**src/rtl/rx_controller_if.sv**
```systemverilog
// Consumer-side character handshake of the UART receive controller.
// The controller drives the FIFO head and valid; the consumer answers with ready.
interface rx_controller_if #(
    parameter int DATA_BITS = 8
);
    logic [DATA_BITS-1:0] rx_data;
    logic                 rx_valid;
    logic                 rx_ready;

    modport master (
        output rx_data,
        output rx_valid,
        input  rx_ready
    );

    modport slave (
        input  rx_data,
        input  rx_valid,
        output rx_ready
    );
endinterface

```
**src/rtl/rx_controller.sv**
```systemverilog
// UART receive sequencer: start-bit qualification, mid-bit shift strobes, stop check,
// and a small character FIFO toward the consumer.
//
//  state | meaning
//  IDLE  | line idle, waiting for a falling edge
//  START | timing to the middle of the start bit to reject glitches
//  DATA  | strobing the external shift register once per bit period
//  STOP  | timing to the middle of the stop bit
//  BRK   | stop bit was 0, waiting for the line to return high
module rx_controller #(
    parameter int OVERSAMPLE = 16,
    parameter int DATA_BITS  = 8,
    parameter int FIFO_DEPTH = 4
) (
    input  logic                 i_clk,
    input  logic                 i_rst,
    input  logic                 i_data_in,
    input  logic [DATA_BITS-1:0] i_stp_data,
    output logic                 o_shift_en,
    output logic                 o_character_received,
    output logic                 o_framing_error,
    output logic                 o_overrun,
    input  logic                 i_overrun_clr,
    output logic                 o_busy,
    rx_controller_if.master      rx
);

    localparam int CNT_W  = $clog2(OVERSAMPLE);
    localparam int IDX_W  = $clog2(DATA_BITS + 1);
    localparam int PTR_W  = $clog2(FIFO_DEPTH);
    localparam int FCNT_W = $clog2(FIFO_DEPTH + 1);

    typedef enum logic [2:0] {
        IDLE  = 3'd0,
        START = 3'd1,
        DATA  = 3'd2,
        STOP  = 3'd3,
        BRK   = 3'd4
    } state_t;

    state_t               r_state;
    logic [CNT_W-1:0]     r_cnt;
    logic [IDX_W-1:0]     r_bit_idx;

    logic [DATA_BITS-1:0] r_mem [FIFO_DEPTH];
    logic [PTR_W-1:0]     r_wr_ptr;
    logic [PTR_W-1:0]     r_rd_ptr;
    logic [FCNT_W-1:0]    r_count;
    logic                 r_overrun;

    logic w_half_bit;
    logic w_bit_end;
    logic w_stop_smp;
    logic w_push;
    logic w_pop;
    logic w_full;
    logic w_push_ok;
    logic w_drop;
    logic w_valid;

    assign w_half_bit = (r_cnt == CNT_W'(OVERSAMPLE / 2 - 1));
    assign w_bit_end  = (r_cnt == CNT_W'(OVERSAMPLE - 1));
    assign w_stop_smp = (r_state == STOP) && w_bit_end;
    assign w_push     = w_stop_smp && i_data_in;
    assign w_valid    = (r_count != '0);
    assign w_pop      = w_valid && rx.rx_ready;
    assign w_full     = (r_count == FCNT_W'(FIFO_DEPTH));
    // A pop in the same cycle frees the slot, so a full FIFO still takes the push.
    assign w_push_ok  = w_push && (!w_full || w_pop);
    assign w_drop     = w_push && w_full && !w_pop;

    always_ff @(posedge i_clk) begin
        if (i_rst) begin
            r_state   <= IDLE;
            r_cnt     <= '0;
            r_bit_idx <= '0;
        end else begin
            case (r_state)
                IDLE: begin
                    if (!i_data_in) begin
                        r_state <= START;
                        r_cnt   <= '0;
                    end
                end
                START: begin
                    if (w_half_bit) begin
                        r_cnt <= '0;
                        if (!i_data_in) begin
                            r_state   <= DATA;
                            r_bit_idx <= '0;
                        end else begin
                            r_state <= IDLE;
                        end
                    end else begin
                        r_cnt <= r_cnt + CNT_W'(1);
                    end
                end
                DATA: begin
                    if (w_bit_end) begin
                        r_cnt     <= '0;
                        r_bit_idx <= r_bit_idx + IDX_W'(1);
                        if (r_bit_idx == IDX_W'(DATA_BITS - 1)) begin
                            r_state <= STOP;
                        end
                    end else begin
                        r_cnt <= r_cnt + CNT_W'(1);
                    end
                end
                STOP: begin
                    if (w_bit_end) begin
                        r_cnt   <= '0;
                        r_state <= i_data_in ? IDLE : BRK;
                    end else begin
                        r_cnt <= r_cnt + CNT_W'(1);
                    end
                end
                BRK: begin
                    if (i_data_in) begin
                        r_state <= IDLE;
                    end
                end
                default: begin
                    r_state <= IDLE;
                    r_cnt   <= '0;
                end
            endcase
        end
    end

    always_ff @(posedge i_clk) begin
        if (i_rst) begin
            r_wr_ptr  <= '0;
            r_rd_ptr  <= '0;
            r_count   <= '0;
            r_overrun <= 1'b0;
        end else begin
            if (w_push_ok) begin
                r_wr_ptr <= r_wr_ptr + PTR_W'(1);
            end
            if (w_pop) begin
                r_rd_ptr <= r_rd_ptr + PTR_W'(1);
            end
            case ({w_push_ok, w_pop})
                2'b10:   r_count <= r_count + FCNT_W'(1);
                2'b01:   r_count <= r_count - FCNT_W'(1);
                default: r_count <= r_count;
            endcase
            if (w_drop) begin
                r_overrun <= 1'b1;
            end else if (i_overrun_clr) begin
                r_overrun <= 1'b0;
            end
        end
    end

    always_ff @(posedge i_clk) begin
        if (w_push_ok) begin
            r_mem[r_wr_ptr] <= i_stp_data;
        end
    end

    // Strobes are decoded in the sampling cycle itself so the shift register and the
    // FIFO push see data_in and stp_data at exactly the mid-bit point.
    assign o_shift_en           = (r_state == DATA) && w_bit_end;
    assign o_character_received = w_push;
    assign o_framing_error      = w_stop_smp && !i_data_in;
    assign o_overrun            = r_overrun;
    assign o_busy               = (r_state != IDLE);
    assign rx.rx_valid          = w_valid;
    assign rx.rx_data           = w_valid ? r_mem[r_rd_ptr] : '0;

endmodule

```
**src/flat_wrapper.sv**
```systemverilog
// flat-port wrapper written by rule: the top's interface ports become plain ports
module rx_controller_flat 
#(
    parameter int OVERSAMPLE = 16,
    parameter int DATA_BITS  = 8,
    parameter int FIFO_DEPTH = 4
)
  (i_clk, i_rst, i_data_in, i_stp_data, o_shift_en, o_character_received, o_framing_error, o_overrun, i_overrun_clr, o_busy, rx_rx_data, rx_rx_valid, rx_rx_ready);
  rx_controller_if #(.DATA_BITS(DATA_BITS)) rx_i ();
  input  logic i_clk;
  input  logic i_rst;
  input  logic i_data_in;
  input  logic [DATA_BITS-1:0] i_stp_data;
  output logic o_shift_en;
  output logic o_character_received;
  output logic o_framing_error;
  output logic o_overrun;
  input  logic i_overrun_clr;
  output logic o_busy;
  output wire logic [$bits(rx_i.rx_data)-1:0] rx_rx_data;
  output wire logic [$bits(rx_i.rx_valid)-1:0] rx_rx_valid;
  input wire logic [$bits(rx_i.rx_ready)-1:0] rx_rx_ready;
  assign rx_rx_data = rx_i.rx_data;
  assign rx_rx_valid = rx_i.rx_valid;
  assign rx_i.rx_ready = rx_rx_ready;
  rx_controller #(.OVERSAMPLE(OVERSAMPLE), .DATA_BITS(DATA_BITS), .FIFO_DEPTH(FIFO_DEPTH)) u_core (.i_clk(i_clk), .i_rst(i_rst), .i_data_in(i_data_in), .i_stp_data(i_stp_data), .o_shift_en(o_shift_en), .o_character_received(o_character_received), .o_framing_error(o_framing_error), .o_overrun(o_overrun), .i_overrun_clr(i_overrun_clr), .o_busy(o_busy), .rx(rx_i));
endmodule
```
**config.mk**
```make
export PLATFORM = asap7
export DESIGN_NAME = rx_controller_flat
export DESIGN_NICKNAME = d
export VERILOG_FILES = /design/src/rtl/rx_controller_if.sv /design/src/rtl/rx_controller.sv /design/src/flat_wrapper.sv
export SDC_FILE = /design/constraint.sdc
export NUM_CORES = 1
export LEC_CHECK = 0
export BUFFER_PORTS_ARGS = -buffer_cell BUFx2_ASAP7_75t_R
export CAP_MARGIN = 20
export CORE_MARGIN = 1
export CORE_UTILIZATION = 30
export CORNER = TC
export CTS_CLUSTER_SIZE = 25
export DETAILED_ROUTE_END_ITERATION = 16
export HOLD_SLACK_MARGIN = 15.0
export SKIP_LAST_GASP = 1
export SLEW_MARGIN = 20
export SYNTH_ARGS = -nofsm -noshare
export SYNTH_HDL_FRONTEND = slang
export SYNTH_SLANG_ARGS = --single-unit
export TNS_END_PERCENT = 1
```
**constraint.sdc**
```tcl
# times in ps, capacitances in fF
create_clock -name i_clk -period 440 [get_ports i_clk]
set_input_delay 44 -clock i_clk [delete_from_list [all_inputs] [get_ports i_clk]]
set_output_delay 44 -clock i_clk [all_outputs]
set_load 1 [all_outputs]
```
==> results of run 1 <==
## cells by family (layout without fill, tap and decap cells)
kind of cell | count (synthesis) | in the layout | synth area share, %
compound gates | 92 | 92 | 25.1
xor+xnor | 3 | 3 | 1.21
buf+inv | 58 | 84 | 10.1
flops | 53 | 53 | 38.8
simple gates | 106 | 106 | 24.8
## state kept, by name, indices dropped and copies added, names as in the netlist, named ones only
| signal | flops |
|---|---|
| u_core.o_overrun | 1 |
| u_core.r_bit_idx | 4 |
| u_core.r_cnt | 4 |
| u_core.r_count | 3 |
| u_core.r_mem | 32 |
| u_core.r_rd_ptr | 2 |
| u_core.r_state | 3 |
| u_core.r_wr_ptr | 2 |
## layer usage
metal	routed length [um]	up-vias	part of all wire, %
M7	0	-	0
M6	0	0	0
M5	11	0	1.6
M4	44	16	6.5
M3	316	98	47
M2	300	1445	45
M1	-	1105	-
## area by class of cell
type                       instances  area [um^2]
clock buffer                       7        0.787
clock inverter                     1        0.117
fill                             638         86.2
inverter                          37         1.62
multi-input combinational        201         20.4
sequential                        53         15.5
tap                               84         2.45
timing repair buffer              39         2.87
## report_power, final
part / switching, mW / internal (mW)
Sequential: 0.0105 / 0.150
Combinational: 0.0272 / 0.0316
Clock: 0.0463 / 0.0341
## critical path, stage by stage, from the launching register on
cell and delay (ps):
DFFHQNx1 73, OR4x2 57, OR5x1 83, OR4x1 105, NAND2x1 31, OA21x2 26
## worst min path at each step
stage	from	end	slack, ps	depth (start not counted)
final	i_rst	u_core.r_count[1]$_SDFFE_PP0P_	23	3
after global routing	i_stp_data[2]	u_core.r_mem[3][2]$_DFFE_PP_	23	3
after CTS	i_rst	u_core.r_count[1]$_SDFFE_PP0P_	23	3
after detailed placement	u_core.r_mem[3][0]$_DFFE_PP_	u_core.r_mem[3][0]$_DFFE_PP_	66	2
after global placement	u_core.o_overrun$_SDFFE_PP0P_	u_core.o_overrun$_SDFFE_PP0P_	66	3
after floorplan	i_stp_data[0]	u_core.r_mem[0][0]$_DFFE_PP_	55	1
## cell usage in the layout (no fill, tap or decap), types with 2 or more instances in the layout
cell type / instances
DFFHQNx1: 53
BUFx2: 38
OA211x2: 21
BUFx4: 5
OR5x1: 5
AND3x1: 10
INVx1: 37
OR2x2: 3
OR4x1: 5
AND4x1: 3
NAND2x1: 54
NOR2x1: 6
AND4x2: 2
BUFx3: 2
AOI21x1: 3
OR3x1: 6
AO21x1: 9
XNOR2x2: 2
OAI21x1: 5
OA21x2: 49
AND2x2: 6
## metrics by stage
step	hold slack [ps]	power, mW
2_1_floorplan	54.8	0.216
3_3_place_gp	65.6	0.223
3_5_place_dp	65.5	0.223
4_1_cts	23.2	0.302
5_1_grt	22.6	0.310
6_report	23.4	0.300
==> flow_summary.ini, run 1 <==
[sta]
fmax_mhz = 2550
drv_slew = 0
setup_violations = 0
fin_crit_sh_pct = 89.2
min_period_ps = 393
worst_slew_pin_slew_ps = 159
hold_viol_final = 0
fin_ws_ps = 47.4
skew_ps = 4.54
slew_headroom_pct = 50.5
setup_tns_ps = 0
rsz0062_at_grt = false

[placed_design]
post-dp-hpwl_um = 462
dp_cells = 403
dpl_cell_area_um2 = 41.9
gp_congestion = 0.503
dp_slack_ps = 49.8
io_buffers = 26

[worst_setup_path]
r2r_end = u_core.r_mem[3][7]$_DFFE_PP_
crit_end = u_core.r_mem[3][7]$_DFFE_PP_
startpoint_type = register
rr_worst_depth = 5
crit_path_start = u_core.r_cnt[0]$_SDFFE_PP0P_
ff2ff_setup_slack_ps = 47
worstReg2RegStart = u_core.r_cnt[0]$_SDFFE_PP0P_
cp.arrival_ps = 440
crit_path_end_kind = register
crit_type = register to register
cp_max_fo = 17
worst_ep_required_time_ps = 488

[drt]
initialDrtViolationCount = 86
dr.pass1.iters = 2
drc = 0
antenna_left = 0
routed-via-count = 2664
wire_per_inst_um = 1.59
viasPerCell = 6.31
wl_um = 672

[clock_network]
cts_buffer_depth = 2
clk_latency_ps = 60
cts_buffers = 5
post-cts-setup-buffers = 0
htreeDepth = 2
cts.repair.resized = 0
cts_sinks = 53
clock_tree.root_cell = BUFx4
clk_pin_slew_worst_paths_ps = 29
ctsHoldBuffers = 11
cts_tree = done

[synthesis]
syn_inst = 312
yosys-top-cells-area = DFFHQNx1 39%, OA21x2 13%, NAND2x1 12%
ys_seq_elements = 53
syn_avg_cell_area_um2 = 0.128
synth_top_area_share_pct = 38.8
ys_types = 34
synth_fp_nets = 325
netlist_area_um2 = 39.8
ys_top_cells_by_count = 54 x NAND2x1, 53 x DFFHQNx1, 49 x OA21x2, 37 x INVx1, 21 x OA211x2
ys_async_sr_fraction_pct = 0
ys.flop_type = DFFHQNx1
yosysTopAreaCell = DFFHQNx1
yosys_warnings = 1
yosysMostFrequentCell = NAND2x1
seq_area_frac_synth_pct = 38.8

[finish]
nNetsFinal = 350
stdcell_count = 422
drive_gt1_share_pct = 39.6
fin_area_um2 = 43.7
final_util_pct = 33.6
num_antenna_cells = 0
area_delta_synth_final_pct = 9.55

[floorplanning]
initial_utilization_pct = 30.7
design.die.area_um2 = 183
die_h_um = 13.5
io_pins = 27
core-area_um2 = 130
die_w_um = 13.5
rows = 42

[worst_hold_path]
hold_class = primary input to register

[power_and_ir_drop]
vdd_drop_max_v = 0.00165
p_per_area_nw_per_um2 = 6860
p_leak_nw = 38.9

[global_route]
grt_use_m2_pct = 10.5
grt_start_max_net_pins = 33
grt_pass1_vias = 2506
grt_pass1_wl_um = 1100
grt-busiest-layer = M2
use_m3_pct = 9.25
grt_util_m4_pct = 1.77
track_usage_pct = 4.64
grt-ovfl-total = 0

[run]
max-cap-violations = 0

[run_status]
status = finished clean
Power figures use the tool's default switching activity.
==> run 2: changes to the inputs <==
--- a/config.mk
+++ b/config.mk
@@ -13,6 +13,7 @@
 export CTS_CLUSTER_SIZE = 25
 export DETAILED_ROUTE_END_ITERATION = 16
 export HOLD_SLACK_MARGIN = 15.0
+export MAX_ROUTING_LAYER = M5
 export SKIP_LAST_GASP = 1
 export SLEW_MARGIN = 20
 export SYNTH_ARGS = -nofsm -noshare
==> flow_summary.ini, run 2 (synthesis results as in run 1) <==
[run_status]
status = finished clean

[placed_design]
gp_congestion = 0.529
io_buffers = 26
post-dp-hpwl_um = 455

[floorplanning]
rows = 42
die_w_um = 13.5
core-area_um2 = 130
initial_utilization_pct = 30.7
design.die.area_um2 = 183
io_pins = 27
die_h_um = 13.5

[clock_network]
clk_pin_slew_worst_paths_ps = 29
cts_buffers = 5
cts_sinks = 53
cts.repair.resized = 0
cts_tree = done
htreeDepth = 2
cts_buffer_depth = 2
clock_tree.root_cell = BUFx4
clk_latency_ps = 60

[worst_setup_path]
path_cells = OR4x2 > OR5x1 > OR4x1 > NAND2x1 > OA21x2
cp_max_fo = 17
cp.arrival_ps = 440
crit_type = register to register
worst_ep_required_time_ps = 488
slowest_stage = OR4x1
cp_num_buf_inv = 0
critical_path.max_stage_delay_ps = 105
cp_top_family = simple AND/OR/NAND/NOR gates
startpoint_type = register
crit_path_end_kind = register

[finish]
largest_register_ffs = 32
final_util_pct = 33.6
final_common_cell = NAND2x1
drive_gt1_share_pct = 39.6
nNetsFinal = 350
layout_common_cells = 54 x NAND2x1, 53 x DFFHQNx1, 49 x OA21x2
area_delta_synth_final_pct = 9.55
largestRegisters = u_core.r_mem (32), u_core.r_bit_idx (4), u_core.r_cnt (4)
nFillCells = 633
largest_register = u_core.r_mem
num_antenna_cells = 0

[sta]
slew_headroom_pct = 50.2
setup_tns_ps = 0
worst_slew_pin_slew_ps = 159
drv_slew = 0
min_period_ps = 392
rsz0062_at_grt = false
fmax_mhz = 2550
hold_slack_ps = 23.3
fin_crit_sh_pct = 89.1
skew_ps = 4.96
setup_violations = 0
hold_viol_final = 0

[global_route]
grt-ovfl-total = 0
grt_pass1_vias = 2539
use_m3_pct = 9.11
grt_pass1_wl_um = 1100
grt_use_m2_pct = 10.7
grt_start_max_net_pins = 33
grt_util_m4_pct = 1.63
track_usage_pct = 6.00
grt-busiest-layer = M2

[drt]
dr.pass1.iters = 3
wl_m2_um = 293
viasPerCell = 6.16
routed-via-count = 2599
antenna_left = 0
wire_per_inst_um = 1.55
dr_wl_m3_um = 313
wl_um = 656
initialDrtViolationCount = 70
drc = 0
dr_wl_m4_um = 37

[power_and_ir_drop]
p_per_area_nw_per_um2 = 6890
vdd_drop_max_v = 0.00151
p_leak_nw = 38.9

[worst_hold_path]
hold_class = primary input to register

[run]
max-cap-violations = 0
## run 2: cell counts in the layout (fill, tap and decap cells not counted)
No cell type changed its count.
## run 2: report_power, final
group	internal, mW	total [mW]	switching, mW
sequential	0.150	0.160	0.0103
clock	0.0342	0.0814	0.0473
combinational	0.0316	0.0592	0.0276
total	0.216	0.301	0.0852
## run 2: routing by layer
layer | vias to the layer above | share of wire [%]
M3 | 82 | 48
M6 | 0 | 0
M1 | 1105 | -
M5 | 0 | 1.7
M4 | 13 | 5.6
M2 | 1399 | 45
M7 | - | 0
## run 2: worst reg2reg max path, delay by kind of cell, from the launching register on
family / cells / stage delay [ps]
flip-flops: 1 / 74
AND/OR/NAND/NOR: 4 / 282
AO/OA/AOI/OAI: 1 / 26
## run 2: area by class of cell
type                    instances  area (um^2)  area share (%)
multi-input cells             201         20.4            46.6
flip-flops and latches         53         15.5            35.4
repair buffers                 39         2.87            6.58
well taps                      84         2.45            5.61
inverters                      37         1.62            3.71
clock buffers                   7        0.787            1.80
clock inverters                 1        0.117           0.267
## run 2: path summary, 6_finish.rpt
path	startpoint	to	slack (ps)	cells after the start
max	u_core.r_cnt[0]$_SDFFE_PP0P_	u_core.r_mem[3][7]$_DFFE_PP_	48	5
min reg2reg	u_core.r_mem[2][0]$_DFFE_PP_	u_core.r_mem[2][0]$_DFFE_PP_	64	2
min	i_rst	u_core.r_count[1]$_SDFFE_PP0P_	23	3
max reg2reg	u_core.r_cnt[0]$_SDFFE_PP0P_	u_core.r_mem[3][7]$_DFFE_PP_	48	5
## run 2: repair_timing
item / 4_1_cts / 5_1_grt
hold buffers: 11 / 0
setup buffers: 0 / 0
endpoints found under the hold margin: 38 / 0
## run 2: stage by stage
| step | std cells | power [mW] | worst slack (ps) | cell area, um^2 |
|---|---|---|---|---|
| 4_1_cts | 422 | 0.304 | 48.1 | 43.7 |
| 3_5_place_dp | 403 | 0.224 | 49.7 | 41.9 |
| 6_report | 422 | 0.301 | 47.8 | 43.7 |
| 5_1_grt | 422 | 0.311 | 33.9 | 43.7 |
| 2_1_floorplan | 312 | 0.216 | 109 | 39.8 |
| 3_3_place_gp | 403 | 0.223 | 56.2 | 41.9 |
==> run 3: changes to the inputs <==
--- a/config.mk
+++ b/config.mk
@@ -14,6 +14,7 @@
 export DETAILED_ROUTE_END_ITERATION = 16
 export HOLD_SLACK_MARGIN = 15.0
 export MAX_ROUTING_LAYER = M5
+export RECOVER_POWER = 100
 export SKIP_LAST_GASP = 1
 export SLEW_MARGIN = 20
 export SYNTH_ARGS = -nofsm -noshare
==> flow_summary.ini, run 3 (synthesis results as in run 1) <==
[drt]
drc = 0
routed-via-count = 2598
dr_wl_m4_um = 36
antenna_left = 0
wire_per_inst_um = 1.55
initialDrtViolationCount = 69
wl_m2_um = 293
dr.pass1.iters = 3
viasPerCell = 6.16
wl_um = 656
dr_wl_m3_um = 314

[global_route]
grt_pass1_vias = 2539
grt_pass1_wl_um = 1100
grt_start_max_net_pins = 33
track_usage_pct = 6.00
grt-ovfl-total = 0

[placed_design]
gp_congestion = 0.529
dp_slack_ps = 49.7
io_buffers = 26
dpl_cell_area_um2 = 41.9
post-dp-hpwl_um = 455

[clock_network]
cts_tree = done
cts_buffer_depth = 2
clk_latency_ps = 60
cts.repair.resized = 0
ctsHoldBuffers = 11
clock_tree.root_cell = BUFx4
cts_buffers = 5
htreeDepth = 2
clk_pin_slew_worst_paths_ps = 29
post-cts-setup-buffers = 0
cts_sinks = 53

[finish]
layout_common_cells = 54 x NAND2x1, 53 x DFFHQNx1, 49 x OA21x2
largest_register_ffs = 32
area_delta_synth_final_pct = 9.51
nNetsFinal = 350
multiInputGateArea_um2 = 20.4
num_antenna_cells = 0
largest_register = u_core.r_mem
fin_area_um2 = 43.6
drive_gt1_share_pct = 39.6
seqCellArea_um2 = 15.5
nFillCells = 634
final_util_pct = 33.6
largestRegisters = u_core.r_mem (32), u_core.r_bit_idx (4), u_core.r_cnt (4)
final_common_cell = NAND2x1

[sta]
skew_ps = 4.96
min_period_ps = 392
fmax_mhz = 2550
drv_slew = 0
setup_violations = 0
fin_ws_ps = 47.8
slew_headroom_pct = 50.2
rsz0062_at_grt = false
setup_tns_ps = 0
hold_viol_final = 0
fin_crit_sh_pct = 89.1
worst_slew_pin_slew_ps = 159

[worst_setup_path]
startpoint_type = register
path_cells = OR4x2 > OR5x1 > OR4x1 > NAND2x1 > OA21x2
critical_path.max_stage_delay_ps = 105
cp.arrival_ps = 440
worst_ep_required_time_ps = 488
slowest_stage = OR4x1
crit_path_end_kind = register
cp_num_buf_inv = 0
crit_type = register to register
cp_max_fo = 17
cp_top_family = simple AND/OR/NAND/NOR gates

[floorplanning]
io_pins = 27
die_h_um = 13.5
die_w_um = 13.5
design.die.area_um2 = 183
core-area_um2 = 130
rows = 42
initial_utilization_pct = 30.7

[power_and_ir_drop]
p_int_uw = 216
vdd_drop_max_v = 0.00152
p_leak_nw = 38.8
p_comb_share_pct = 19.7
switching_power_uw = 85.3
clockPowerShare_pct = 27.1
seqPwrFrac_pct = 53.2
p_per_area_nw_per_um2 = 6900
switching_share_pct = 28.3

[worst_hold_path]
hold_class = primary input to register

[run_status]
status = finished clean

[run]
max-cap-violations = 0
==> run 3: cell types whose count changed in the layout (fill, tap and decap cells not counted) <==
| cell | change |
|---|---|
| BUFx2 | +1 |
| BUFx3 | -1 |
==> run 3: cell type report <==
class,count,area share [%]
multi-input combinational,201,46.6
sequential,53,35.4
timing repair buffer,39,6.55
tap,84,5.61
inverter,37,3.71
clock buffer,7,1.80
clock inverter,1,0.267
==> run 3: final timing paths <==
check                                             startpoint                             end  slack [ps]  cells past startpoint
worst max-delay path            u_core.r_cnt[0]$_SDFFE_PP0P_    u_core.r_mem[3][7]$_DFFE_PP_          48                      5
worst max register to register  u_core.r_cnt[0]$_SDFFE_PP0P_    u_core.r_mem[3][7]$_DFFE_PP_          48                      5
worst min register to register  u_core.r_mem[2][0]$_DFFE_PP_    u_core.r_mem[2][0]$_DFFE_PP_          64                      2
worst min-delay path                                   i_rst  u_core.r_count[1]$_SDFFE_PP0P_          23                      3
==> run 3: through the flow <==
step / std cells / hold slack (ps) / total power, mW
CTS: 422 / 23.3 / 0.304
global placement: 403 / 65.6 / 0.223
detailed placement: 403 / 65.4 / 0.224
finish: 422 / 23.3 / 0.301
floorplan: 312 / 54.8 / 0.216
global route: 422 / 22.8 / 0.311
==> run 3: worst reg2reg max path, stage by stage, from the launching register on <==
cell and delay, ps:
DFFHQNx1 74, OR4x2 58, OR5x1 82, OR4x1 107, NAND2x1 35, OA21x2 26
==> run 3: layer usage <==
layer | share of wire [%] | vias to the layer above | GRT usage (%)
M7 | 0 | - | -
M6 | 0 | 0 | -
M5 | 1.7 | 0 | 1.02
M4 | 5.5 | 13 | 1.63
M3 | 48 | 80 | 9.11
M2 | 45 | 1400 | 10.7
M1 | - | 1105 | -
==> run 3: power groups by stage <==
stage / clock network [mW] / registers [mW] / logic [mW]
final: 0.0815 / 0.160 / 0.0592
after global routing: 0.0875 / 0.161 / 0.0624
after CTS: 0.0839 / 0.160 / 0.0594
after detailed placement: 0 / 0.166 / 0.0575
after global placement: 0 / 0.166 / 0.0572
after floorplan: 0 / 0.162 / 0.0544
